===== src/rtl/pipe_stage_skid_if.sv =====
// Valid/ready handshake bundle between two pipeline stages, plus the stage's
// flush and occupancy sideband.
interface pipe_stage_skid_if #(
  parameter int DATA_W = 35,
  parameter int CTRL_W = 11
);
  logic              in_valid;
  logic              in_ready;
  logic [DATA_W-1:0] in_data;
  logic [CTRL_W-1:0] in_ctrl;
  logic              flush;
  logic              out_valid;
  logic              out_ready;
  logic [DATA_W-1:0] out_data;
  logic [CTRL_W-1:0] out_ctrl;
  logic [1:0]        occupancy;

  modport master (
    output in_valid, in_data, in_ctrl, flush, out_ready,
    input  in_ready, out_valid, out_data, out_ctrl, occupancy
  );

  modport slave (
    input  in_valid, in_data, in_ctrl, flush, out_ready,
    output in_ready, out_valid, out_data, out_ctrl, occupancy
  );
endinterface


===== src/rtl/pipe_stage_skid.sv =====
// Pipeline-stage register with a one-entry skid buffer so in_ready comes
// straight from a flop; an empty stage always presents zeroed control (bubble).
module pipe_stage_skid #(
  parameter int DATA_W = 35,
  parameter int CTRL_W = 11
) (
  input  logic              clk,
  input  logic              rst,
  pipe_stage_skid_if.slave  bus
);

  typedef enum logic [1:0] {
    EMPTY = 2'd0,
    ONE   = 2'd1,
    FULL  = 2'd2
  } state_t;

  state_t            state_r;
  logic [DATA_W-1:0] m_data_r;
  logic [DATA_W-1:0] s_data_r;
  logic [CTRL_W-1:0] s_ctrl_r;
  // Main control is kept pre-masked, so it reads zero whenever the stage is empty.
  logic [CTRL_W-1:0] out_ctrl_r;
  logic              out_valid_r;
  logic              in_ready_r;
  logic [1:0]        occupancy_r;
  logic              accept_s;
  logic              consume_s;

  assign accept_s  = bus.in_valid & in_ready_r;
  assign consume_s = out_valid_r & bus.out_ready;

  assign bus.in_ready  = in_ready_r;
  assign bus.out_valid = out_valid_r;
  assign bus.out_data  = m_data_r;
  assign bus.out_ctrl  = out_ctrl_r;
  assign bus.occupancy = occupancy_r;

  // Stage state machine: occupancy transitions, payload moves and registered outputs.
  always_ff @(posedge clk) begin
    if (rst) begin
      state_r     <= EMPTY;
      m_data_r    <= '0;
      s_data_r    <= '0;
      s_ctrl_r    <= '0;
      out_ctrl_r  <= '0;
      out_valid_r <= 1'b0;
      in_ready_r  <= 1'b1;
      occupancy_r <= 2'd0;
    end else if (bus.flush) begin
      // A same-cycle consume has already been sampled downstream; the accept is dropped.
      state_r     <= EMPTY;
      out_ctrl_r  <= '0;
      out_valid_r <= 1'b0;
      in_ready_r  <= 1'b1;
      occupancy_r <= 2'd0;
    end else begin
      case (state_r)
        EMPTY: begin
          if (accept_s) begin
            m_data_r    <= bus.in_data;
            out_ctrl_r  <= bus.in_ctrl;
            out_valid_r <= 1'b1;
            occupancy_r <= 2'd1;
            state_r     <= ONE;
          end
        end
        ONE: begin
          if (accept_s && consume_s) begin
            m_data_r   <= bus.in_data;
            out_ctrl_r <= bus.in_ctrl;
          end else if (accept_s) begin
            s_data_r    <= bus.in_data;
            s_ctrl_r    <= bus.in_ctrl;
            in_ready_r  <= 1'b0;
            occupancy_r <= 2'd2;
            state_r     <= FULL;
          end else if (consume_s) begin
            out_ctrl_r  <= '0;
            out_valid_r <= 1'b0;
            occupancy_r <= 2'd0;
            state_r     <= EMPTY;
          end
        end
        FULL: begin
          if (consume_s) begin
            m_data_r    <= s_data_r;
            out_ctrl_r  <= s_ctrl_r;
            in_ready_r  <= 1'b1;
            occupancy_r <= 2'd1;
            state_r     <= ONE;
          end
        end
        default: begin
          out_ctrl_r  <= '0;
          out_valid_r <= 1'b0;
          in_ready_r  <= 1'b1;
          occupancy_r <= 2'd0;
          state_r     <= EMPTY;
        end
      endcase
    end
  end

endmodule


===== src/flat_wrapper.sv =====
// flat-port wrapper written by rule: the top's interface ports become plain ports
module pipe_stage_skid_flat 
#(
  parameter int DATA_W = 35,
  parameter int CTRL_W = 11
)
  (clk, rst, bus_in_valid, bus_in_data, bus_in_ctrl, bus_flush, bus_out_ready, bus_in_ready, bus_out_valid, bus_out_data, bus_out_ctrl, bus_occupancy);
  pipe_stage_skid_if #(.DATA_W(DATA_W), .CTRL_W(CTRL_W)) bus_i ();
  input  logic clk;
  input  logic rst;
  input wire logic [$bits(bus_i.in_valid)-1:0] bus_in_valid;
  input wire logic [$bits(bus_i.in_data)-1:0] bus_in_data;
  input wire logic [$bits(bus_i.in_ctrl)-1:0] bus_in_ctrl;
  input wire logic [$bits(bus_i.flush)-1:0] bus_flush;
  input wire logic [$bits(bus_i.out_ready)-1:0] bus_out_ready;
  output wire logic [$bits(bus_i.in_ready)-1:0] bus_in_ready;
  output wire logic [$bits(bus_i.out_valid)-1:0] bus_out_valid;
  output wire logic [$bits(bus_i.out_data)-1:0] bus_out_data;
  output wire logic [$bits(bus_i.out_ctrl)-1:0] bus_out_ctrl;
  output wire logic [$bits(bus_i.occupancy)-1:0] bus_occupancy;
  assign bus_i.in_valid = bus_in_valid;
  assign bus_i.in_data = bus_in_data;
  assign bus_i.in_ctrl = bus_in_ctrl;
  assign bus_i.flush = bus_flush;
  assign bus_i.out_ready = bus_out_ready;
  assign bus_in_ready = bus_i.in_ready;
  assign bus_out_valid = bus_i.out_valid;
  assign bus_out_data = bus_i.out_data;
  assign bus_out_ctrl = bus_i.out_ctrl;
  assign bus_occupancy = bus_i.occupancy;
  pipe_stage_skid #(.DATA_W(DATA_W), .CTRL_W(CTRL_W)) u_core (.clk(clk), .rst(rst), .bus(bus_i));
endmodule

===== config.mk =====
export PLATFORM = ihp-sg13g2
export DESIGN_NAME = pipe_stage_skid_flat
export DESIGN_NICKNAME = d
export VERILOG_FILES = /design/src/rtl/pipe_stage_skid_if.sv /design/src/rtl/pipe_stage_skid.sv /design/src/flat_wrapper.sv
export SDC_FILE = /design/constraint.sdc
export NUM_CORES = 1
export LEC_CHECK = 0
export ABC_AREA = 0
export BUFFER_PORTS_ARGS = -buffer_cell sg13g2_buf_2
export CAP_MARGIN = 20
export CORE_MARGIN = 20
export CORE_UTILIZATION = 55
export CTS_BUF_LIST = sg13g2_buf_16
export CTS_CLUSTER_SIZE = 4
export DETAILED_ROUTE_END_ITERATION = 8
export PLACE_DENSITY = 0.91
export SYNTH_ARGS = -nofsm -noshare
export SYNTH_HDL_FRONTEND = slang
export SYNTH_SLANG_ARGS = --single-unit

===== constraint.sdc =====
create_clock -name clk -period 1.3 [get_ports clk]
set_input_delay 0.26 -clock clk [delete_from_list [all_inputs] [get_ports clk]]
set_output_delay 0.26 -clock clk [all_outputs]
set_load 0.1 [all_outputs]

==> results_dict.tcl, run 1 <==
set metrics [dict create \
    die_h_microns 166 \
    post-cts-setup-buffer-count 0 \
    num_vias 4212 \
    yosysUniqueCellTypes 26 \
    synth_top_area_share_pct 53.5 \
    drv_slew 0 \
    rr_endpoint "u_core.bus.out_ctrl[2]" \
    netlist_area_sq_um 8800 \
    setup_viol 0 \
    timing.final.crit_share_pct 94.6 \
    layout_min_cycle_time_ns 1.23 \
    worstReg2RegStart "u_core.state_r[0]" \
    ys.flop_type "dfrbpq_1" \
    cts.sink_count 96 \
    synth_top_area_cell "dfrbpq_1" \
    synth_area_leaders "dfrbpq_1 (53%), a221oi_1 (9.6%), nand2_1 (8.9%)" \
    dpl.hpwl_mm 14.4 \
    antenna_found_initial 0 \
    coreArea_sq_um 15300 \
    setup_ws_ns 0.0703 \
    avgSynthCellArea_sq_um 17.4 \
    wl_metal2_mm 10.4 \
    final-hold-violation-count 0 \
    cts.reportedPaths.clkPinSlew_ns 0.03 \
    die_width_microns 166 \
    skew_ns 0.00521 \
    cp_max_fo 8 \
    clockBufferDepth 2 \
    diodes 0 \
    drv_fanout 1 \
    cp.required_ns 1.36 \
    grt_pass1_wl_mm 28.5 \
    root_buffer "buf_16" \
    vias_per_cell 5.60 \
    grt_usage_pct 8.88 \
    htreeDepth 4 \
    initial_core_util_pct 57.6 \
    grt_max_degree 17 \
    top_level_ports 101 \
    relSlewSlack_pct 90.9 \
    synth_cells 505 \
    worst_slew_pin_slew_ns 0.227 \
    synth_most_common_cell "nand2_1" \
    die_area_sq_um 27700 \
    route.metal4.wl_microns 704 \
    cts_tree "done" \
    outcome "finished with violations" \
    crit_chain "buf_1 -> nand3b_1 -> and3_1 -> buf_1 -> a221oi_1 -> a221oi_1" \
    drt_iter0_drc 251 \
    gp_routability_congestion 0.534 \
    critPathSlowestCell "dfrbpq_2" \
    final_cells 752 \
    drc 0 \
    hp-class "input pin to flop" \
    p_leak_nw 330 \
    insertion_delay_ns 0.21 \
    synth_seq_cells 96 \
    p_per_area_nw_per_um2 693 \
    path_buf_inv 2 \
    synth_common_cells "nand2_1 (108), dfrbpq_1 (96), a221oi_1 (58), a21oi_1 (48), inv_1 (48)" \
    reg2reg_depth 6 \
    min_from "bus_in_data[24]" \
    avgRoutedWirePerCell_microns 24.0 \
    start_kind "flop" \
    port_buffers 100 \
    synth_warnings 1 \
    drive_gt1_share_pct 19.5 \
    tns_ns 0 \
    ys_seq_area_share_pct 53.5 \
    dr.pass1.iters 5 \
    failed_checks "max-fanout violations" \
    rows 32 \
    wl_metal3_mm 6.98 \
    numCtsBuffers 17 \
    place_ws_ns -0.0387 \
    fillers 623 \
    seqCellArea_sq_um 4710 \
    crit_type "flop to flop" \
    irDropWorstVdd_uv 12200 \
    dp.cells 720 \
    route.antenna.remaining_nets 0 \
    area_growth_pct 28.5 \
    min_path_cells 3 \
    holdPathEnd "u_core.s_data_r[24]" \
    nWellTaps 0 \
    nets 790 \
    cp-end-kind "flop" \
    crit_family "buffers and inverters" \
    gr-total-overflow 0 \
    cpPeakStageDelay_ns 0.22 \
    fmax_mhz 813 \
    cap_violations 0 \
    wirelength_mm 18.1 \
    crit_arrival_ns 1.28 \
    grt_pass1_vias 4216 \
    multi_input_area_sq_um 3250 \
    r2r_slack_ns 0.07 \
]
area by class of cell:
type                       count  share of cell area (%)
clock buffer                  17                    6.82
clock inverter                15                   0.722
inverter                      48                    2.31
multi-input combinational    311                    28.8
sequential                    96                    41.6
tie                           96                    6.16
timing repair buffer         169                    13.6
logic make-up after synthesis:
group | after synthesis | synth area share [%]
compound gates | 114 | 15.6
buf+inv | 97 | 9.67
simple gates | 162 | 14.0
other cells | 1 | 0.0825
flops | 96 | 53.5
mux | 35 | 7.22
state kept, by name, summed over array words and instances, names as in the netlist:
name                  cells
u_core.bus.out_valid      1
u_core.s_data_r          35
u_core.bus.out_data      35
u_core.state_r            2
u_core.bus.in_ready       1
u_core.bus.out_ctrl      11
u_core.s_ctrl_r          11
worst reg2reg max path: cells and delay by family (launching register included):
family | cells | stage delay [ns]
AND/OR/NAND/NOR | 2 | 0.27
AO/OA/AOI/OAI | 2 | 0.27
buffers and inverters | 2 | 0.31
flip-flops | 1 | 0.22
power by group:
| group | switching [W] | internal, W |
|---|---|---|
| Clock | 0.000900 | 0.00192 |
| Sequential | 0.0000430 | 0.00414 |
| Combinational | 0.000600 | 0.000224 |
| Total | 0.00154 | 0.00629 |
worst max path at each step:
| stage | startpoint | end | slack [ns] | cells past startpoint |
|---|---|---|---|---|
| 2_1_floorplan | u_core.state_r[1] | u_core.bus.out_data[0] | 0.01 | 8 |
| 3_3_place_gp | bus_in_valid | u_core.s_data_r[30] | 0.03 | 7 |
| 3_5_place_dp | bus_out_ready | u_core.bus.out_ctrl[2] | -0.04 | 6 |
| 4_1_cts | u_core.state_r[1] | u_core.s_data_r[20] | 0.08 | 6 |
| 5_1_grt | u_core.bus.in_ready | u_core.bus.out_data[26] | -0.02 | 6 |
| 6_report | u_core.state_r[0] | u_core.bus.out_ctrl[2] | 0.07 | 6 |
placed cells by master (no fill, tap or decap), types with 2 or more instances in the layout:
cell type	Yosys	routed
buf_4	9	9
nand3b_1	2	2
buf_16	0	18
buf_1	19	46
tiehi	1	96
dfrbpq_1	96	92
nor2_1	36	36
nand3_1	2	2
nor2b_1	2	2
buf_2	12	113
mux2_1	35	35
nand4_1	2	2
nand2b_1	3	3
a221oi_1	58	58
a21o_1	5	5
o21ai_1	2	2
a21oi_1	48	47
inv_1	48	63
nand2_1	108	108
dfrbpq_2	0	4
or2_1	2	2
layer usage:
metal / share of wire [%] / GRT usage, % / vias up
Metal1: - / - / 2190
Metal2: 57 / 24.8 / 1897
Metal3: 39 / 12.2 / 125
Metal4: 3.9 / 0 / 0
Metal5: 0 / 0 / -
timing repair:
| item | in CTS | in global routing |
|---|---|---|
| gates resized for setup | 0 | 4 |
| hold buffers | 0 | 0 |
| setup endpoints to repair | 0 | 18 |
stage by stage:
| stage | utilization [%] | hold WS, ns | area [sq um] | power (W) |
|---|---|---|---|---|
| floorplan | - | 0.277 | 9490 | 0.00481 |
| global placement | 68.3 | 0.284 | 10400 | 0.00500 |
| detailed placement | 68.3 | 0.290 | 10400 | 0.00503 |
| CTS | 73.9 | 0.199 | 11300 | 0.00786 |
| global route | 74.1 | 0.210 | 11300 | 0.00802 |
| finish | 74.1 | 0.226 | 11300 | 0.00783 |
Note: power is estimated with default switching activity, not from simulation.
==> inputs of run 2 (changes only) <==
--- a/config.mk
+++ b/config.mk
@@ -5,7 +5,7 @@
 export SDC_FILE = /design/constraint.sdc
 export NUM_CORES = 1
 export LEC_CHECK = 0
-export ABC_AREA = 0
+export ABC_AREA = 1
 export BUFFER_PORTS_ARGS = -buffer_cell sg13g2_buf_2
 export CAP_MARGIN = 20
 export CORE_MARGIN = 20
@@ -13,7 +13,7 @@
 export CTS_BUF_LIST = sg13g2_buf_16
 export CTS_CLUSTER_SIZE = 4
 export DETAILED_ROUTE_END_ITERATION = 8
-export PLACE_DENSITY = 0.91
+export PLACE_DENSITY = 0.9
 export SYNTH_ARGS = -nofsm -noshare
 export SYNTH_HDL_FRONTEND = slang
 export SYNTH_SLANG_ARGS = --single-unit
==> run 2 against run 1 <==
Against the previous run: the flow still finishes with violations (max-fanout violations); wire length is 2.3% higher; global-route usage is 0.15 points lower; sequential cell count stayed put; critical path depth is 2 higher; via count is 5.5% higher; largest power group unchanged; critical path type unchanged; synthesized cell count is 24% higher; power is 4.9% higher; highest routed layer is now Metal5.
==> results_dict.tcl, run 2 <==
set metrics [dict create \
    nets 919 \
    ys.flop_type "dfrbpq_1" \
    p_per_area_nw_per_um2 678 \
    tns_ns 0 \
    nWellTaps 0 \
    final_util_pct 71.4 \
    path_buf_inv 4 \
    min_from "bus_in_data[30]" \
    die_h_microns 172 \
    place_area_sq_um 11200 \
    reg2reg_depth 8 \
    die_width_microns 172 \
    yosysUniqueCellTypes 23 \
    avgRoutedWirePerCell_microns 21.0 \
    seq_power_share_pct 51.5 \
    synth_most_common_cell "nor2_1" \
    synth_common_cells "nor2_1 (99), dfrbpq_1 (96), o21ai_1 (70), inv_1 (52), nor2b_1 (51)" \
    root_buffer "buf_16" \
    crit_chain "inv_1 -> nor2_1 -> nand3_1 -> buf_4 -> buf_2 -> buf_1 -> o21ai_1 -> a21oi_1" \
    drv_slew 0 \
    power_w 0.00821 \
    drc 0 \
    critPathSlowestCell "dfrbpq_2" \
    htreeDepth 4 \
    initial_core_util_pct 56.7 \
    gp_routability_congestion 0.518 \
    mostFrequentLayoutCells "buf_2 (115), nor2_1 (99), tiehi (96)" \
    grt_max_degree 17 \
    skew_ns 0.00307 \
    fmax_mhz 834 \
    gr-total-overflow 0 \
    p_switching_w 0.00171 \
    place_ws_ns 0.0576 \
    wirelength_mm 18.5 \
    netlist_area_sq_um 9610 \
    drv_fanout 1 \
    fillers 831 \
    relSlewSlack_pct 88.1 \
    dr.pass1.iters 4 \
    fin_area_sq_um 12100 \
    synth_seq_cells 96 \
    layout_min_cycle_time_ns 1.20 \
    top_level_ports 101 \
    cts.reportedPaths.clkPinSlew_ns 0.02 \
    clockBufferDepth 2 \
    vias_per_cell 5.05 \
    numCtsBuffers 17 \
    p_int_w 0.00651 \
    drive_gt1_share_pct 25.2 \
    cp_max_fo 8 \
    grt_pass1_vias 4564 \
    timing.final.crit_share_pct 92.2 \
    irDropWorstVdd_uv 15900 \
    clkPwrFrac_pct 34.5 \
    crit_arrival_ns 1.29 \
    grt_pass1_wl_mm 29.1 \
    synth_top_area_cell "dfrbpq_1" \
    die_area_sq_um 29700 \
    dpl.hpwl_mm 14.6 \
    area_growth_pct 26.0 \
    cp.required_ns 1.39 \
    route.antenna.remaining_nets 0 \
    setup_viol 0 \
    worstReg2RegStart "u_core.state_r[0]" \
    port_buffers 100 \
    synth_area_leaders "dfrbpq_1 (49%), nor2_1 (7.5%), o21ai_1 (6.6%)" \
    cp-end-kind "flop" \
    setup_ws_ns 0.101 \
    power_frac_comb_pct 13.9 \
    rows 34 \
    start_kind "flop" \
    grt_usage_pct 8.73 \
    rr_endpoint "u_core.s_data_r[9]" \
    synth_cells 626 \
    antenna_found_initial 0 \
    ys_seq_area_share_pct 48.9 \
    insertion_delay_ns 0.21 \
    cts.sink_count 96 \
    drt_iter0_drc 219 \
    worst_slew_pin_slew_ns 0.298 \
    crit_type "flop to flop" \
    coreArea_sq_um 17000 \
    cts_tree "done" \
    cap_violations 0 \
    p_sw_share_pct 20.8 \
    p_leak_nw 381 \
    final-hold-violation-count 0 \
    cpPeakStageDelay_ns 0.23 \
    startpoint "u_core.state_r[0]" \
    synth_top_area_share_pct 48.9 \
    final_common_cell "buf_2" \
    hold_buffers 0 \
    crit_path_end "u_core.s_data_r[9]" \
    avgSynthCellArea_sq_um 15.4 \
    crit_family "buffers and inverters" \
    outcome "finished with violations" \
    failed_checks "max-fanout violations" \
    r2r_slack_ns 0.10 \
    synth_warnings 1 \
    path_depth 8 \
    num_vias 4445 \
    hp-class "input pin to flop" \
    diodes 0 \
]
## run 2: how the worst min path moves through the flow
stage | end | slack [ns] | depth (start not counted)
finish | u_core.s_data_r[30] | 0.26 | 3
global route | u_core.s_ctrl_r[7] | 0.25 | 3
CTS | u_core.s_data_r[30] | 0.24 | 3
detailed placement | u_core.s_data_r[8] | 0.28 | 2
global placement | u_core.s_data_r[6] | 0.28 | 2
floorplan | u_core.s_data_r[34] | 0.27 | 2
## run 2: through the flow
step / std cells / hold slack, ns
2_1_floorplan: 721 / 0.269
3_3_place_gp: 848 / 0.278
3_5_place_dp: 848 / 0.283
4_1_cts: 880 / 0.237
5_1_grt: 881 / 0.246
6_report: 881 / 0.258
## run 2: routing by layer
metal	up-vias	routed length, microns	GRT usage (%)
Metal5	-	23	0
Metal3	102	7440	12.5
Metal4	4	519	0
Metal1	2460	-	-
Metal2	1879	10500	23.7
## run 2: power by group through the flow
stage	Combinational [W]	Sequential, W	Clock, W
after floorplan	0.000518	0.00464	0
after global placement	0.00112	0.00426	0
after detailed placement	0.00113	0.00426	0
after CTS	0.00114	0.00423	0.00289
after global routing	0.00122	0.00424	0.00300
final	0.00114	0.00423	0.00284
## run 2: kinds of logic (layout without fill, tap and decap cells)
logic type / count (synthesis) / after routing / synth area share, %
simple gates: 311 / 311 / 29.7
compound gates: 120 / 120 / 11.4
buf+inv: 98 / 258 / 9.95
flops: 96 / 96 / 48.9
other cells: 1 / 96 / 0.0755
## run 2: what timing repair did
action / 4_1_cts / 5_1_grt
endpoints found under the setup margin: 0 / 28
setup buffers: 0 / 1
resized for setup: 0 / 1
## run 2: area by class of cell
| type | count | area [sq um] | area share (%) |
|---|---|---|---|
| clock inverters | 15 | 81.6 | 0.674 |
| tie cells | 96 | 697 | 5.75 |
| flip-flops and latches | 96 | 4710 | 38.9 |
| clock buffers | 17 | 771 | 6.37 |
| repair buffers | 172 | 1610 | 13.3 |
| inverters | 54 | 301 | 2.49 |
| multi-input cells | 431 | 3950 | 32.6 |
## run 2: worst register-to-register path: stages, from the launching register on
cell and delay (ns):
dfrbpq_2 0.23, inv_1 0.07, nor2_1 0.12, nand3_1 0.12
buf_4 0.11, buf_2 0.10, buf_1 0.15, o21ai_1 0.13
a21oi_1 0.05
==> inputs of run 3 (changes only) <==
==> constraint.sdc (replaced) <==
create_clock -name clk -period 1.3 [get_ports clk]
set_input_delay 0.26 -clock clk [delete_from_list [all_inputs] [get_ports clk]]
set_output_delay 0.26 -clock clk [all_outputs]
set_load 0.005 [all_outputs]
==> run 3 against run 2 <==
Against the previous run: the flow still finishes with violations (max-fanout violations); power fell by 6.3%; largest power group unchanged; clock power is 4% lower; utilization down 0.85 points; wire length fell by 4.1%; critical path depth unchanged; critical endpoint is now u_core.s_data_r[0]; via count down 2.7%; clock-buffer cell count stayed put.
==> results_dict.tcl, run 3 (synthesis gave the netlist of run 2 again) <==
set metrics [dict create \
    grt_max_degree 17 \
    fmax_mhz 858 \
    worstReg2RegStart "u_core.state_r[0]" \
    hold_buffers 0 \
    grt_pass1_wl_mm 27.4 \
    htreeDepth 4 \
    antenna_found_initial 0 \
    coreArea_sq_um 17000 \
    root_buffer "buf_16" \
    drv_fanout 1 \
    dr.pass1.iters 4 \
    cts.sink_count 96 \
    reg2reg_depth 8 \
    port_buffers 100 \
    drive_gt1_share_pct 25.8 \
    insertion_delay_ns 0.21 \
    die_width_microns 172 \
    p_leak_nw 392 \
    initial_core_util_pct 56.7 \
    gr-total-overflow 0 \
    critPathSlowestCell "dfrbpq_2" \
    gp_routability_congestion 0.537 \
    crit_type "flop to flop" \
    multi_input_area_sq_um 3950 \
    dpl.hpwl_mm 14.2 \
    die_area_sq_um 29700 \
    start_kind "flop" \
    r2r_slack_ns 0.13 \
    diodes 0 \
    final-hold-violation-count 0 \
    setup_ws_ns 0.135 \
    layout_min_cycle_time_ns 1.17 \
    cp-end-kind "flop" \
    numCtsBuffers 17 \
    area_growth_pct 24.5 \
    cpPeakStageDelay_ns 0.22 \
    die_h_microns 172 \
    setup_viol 0 \
    wl_metal2_mm 9.98 \
    nets 920 \
    avgRoutedWirePerCell_microns 20.4 \
    vias_per_cell 4.99 \
    startpoint "u_core.state_r[0]" \
    fillers 809 \
    drv_slew 0 \
    hold_slack_ns 0.259 \
    p_per_area_nw_per_um2 643 \
    clockBufferDepth 2 \
    crit_arrival_ns 1.25 \
    drc 0 \
    route.metal4.wl_microns 178 \
    rows 34 \
    tns_ns 0 \
    top_level_ports 101 \
    relSlewSlack_pct 92.3 \
    rsz0062_at_grt "no" \
    cap_violations 0 \
    outcome "finished with violations" \
    grt_pass1_vias 4372 \
    cp_max_fo 8 \
    cts.reportedPaths.clkPinSlew_ns 0.02 \
    mostFrequentLayoutCells "buf_2 (124), nor2_1 (99), tiehi (96)" \
    cpMostUsedCell "buf_4" \
    final_util_pct 70.6 \
    cp.required_ns 1.39 \
    crit_chain "inv_1 -> nor2_1 -> nand3_1 -> buf_4 -> buf_4 -> buf_1 -> o21ai_1 -> a21oi_1" \
    num_vias 4327 \
    seqCellArea_sq_um 4710 \
    grt_usage_pct 8.13 \
    timing.final.crit_share_pct 89.6 \
    nWellTaps 0 \
    final_common_cell "buf_2" \
    cts_tree "done" \
    min_path_cells 3 \
    rr_endpoint "u_core.s_data_r[0]" \
    failed_checks "max-fanout violations" \
    crit_path_end "u_core.s_data_r[0]" \
    place_ws_ns 0.00872 \
    route.antenna.remaining_nets 0 \
    wl_metal3_mm 7.55 \
    wirelength_mm 17.7 \
    worst_slew_pin_slew_ns 0.193 \
    hp-class "input pin to flop" \
    drt_iter0_drc 216 \
    skew_ns 0.00589 \
    irDropWorstVdd_uv 9960 \
]
==> run 3: how the worst min path moves through the flow <==
| stage | startpoint | end | slack, ns |
|---|---|---|---|
| after global routing | bus_in_data[4] | u_core.s_data_r[4] | 0.24 |
| final | bus_in_data[16] | u_core.s_data_r[16] | 0.26 |
| after floorplan | u_core.s_data_r[34] | u_core.s_data_r[34] | 0.27 |
| after detailed placement | u_core.s_data_r[7] | u_core.s_data_r[7] | 0.28 |
| after global placement | u_core.s_data_r[25] | u_core.s_data_r[25] | 0.28 |
| after CTS | bus_in_data[30] | u_core.s_data_r[30] | 0.24 |
==> run 3: layout make-up <==
cell class / instances / share of cell area, %
timing repair buffer: 173 / 12.9
multi-input combinational: 431 / 33.0
sequential: 96 / 39.3
tie: 96 / 5.82
clock buffer: 17 / 6.44
inverter: 54 / 2.52
==> run 3: per-stage QoR <==
stage               area [sq um]  cells  total power (W)
floorplan                  10300    721          0.00477
global placement           11200    849          0.00498
detailed placement         11200    849          0.00499
CTS                        11900    866          0.00774
global route               12000    867          0.00793
finish                     12000    867          0.00770
==> run 3: worst max-delay path, delay by kind of cell (launching register included) <==
family / cells / cell delay [ns]
AOI/OAI and AO/OA: 2 / 0.17
buffers and inverters: 4 / 0.41
DFF: 1 / 0.22
and+or+nand+nor: 2 / 0.23
==> run 3: where the power goes <==
group / internal [W] / switching [W]
combinational: 0.000384 / 0.000360
sequential: 0.00419 / 0.0000414
clock: 0.00188 / 0.000840
total: 0.00646 / 0.00124
==> run 3: routing by layer <==
metal | GRT usage, % | part of all wire [%] | vias up
Metal1 | - | - | 2436
Metal2 | 21.0 | 56 | 1839
Metal3 | 12.5 | 43 | 50
Metal4 | 0 | 1.0 | 2
Metal5 | 0 | 0.028 | -
==> run 3: what timing repair did <==
item                       CTS  global route
setup buffers                0             1
setup endpoints to repair    1            63
gates resized for setup      0             5
hold endpoints to repair     0             0
pin swaps                    1             1
cloned                       0             0
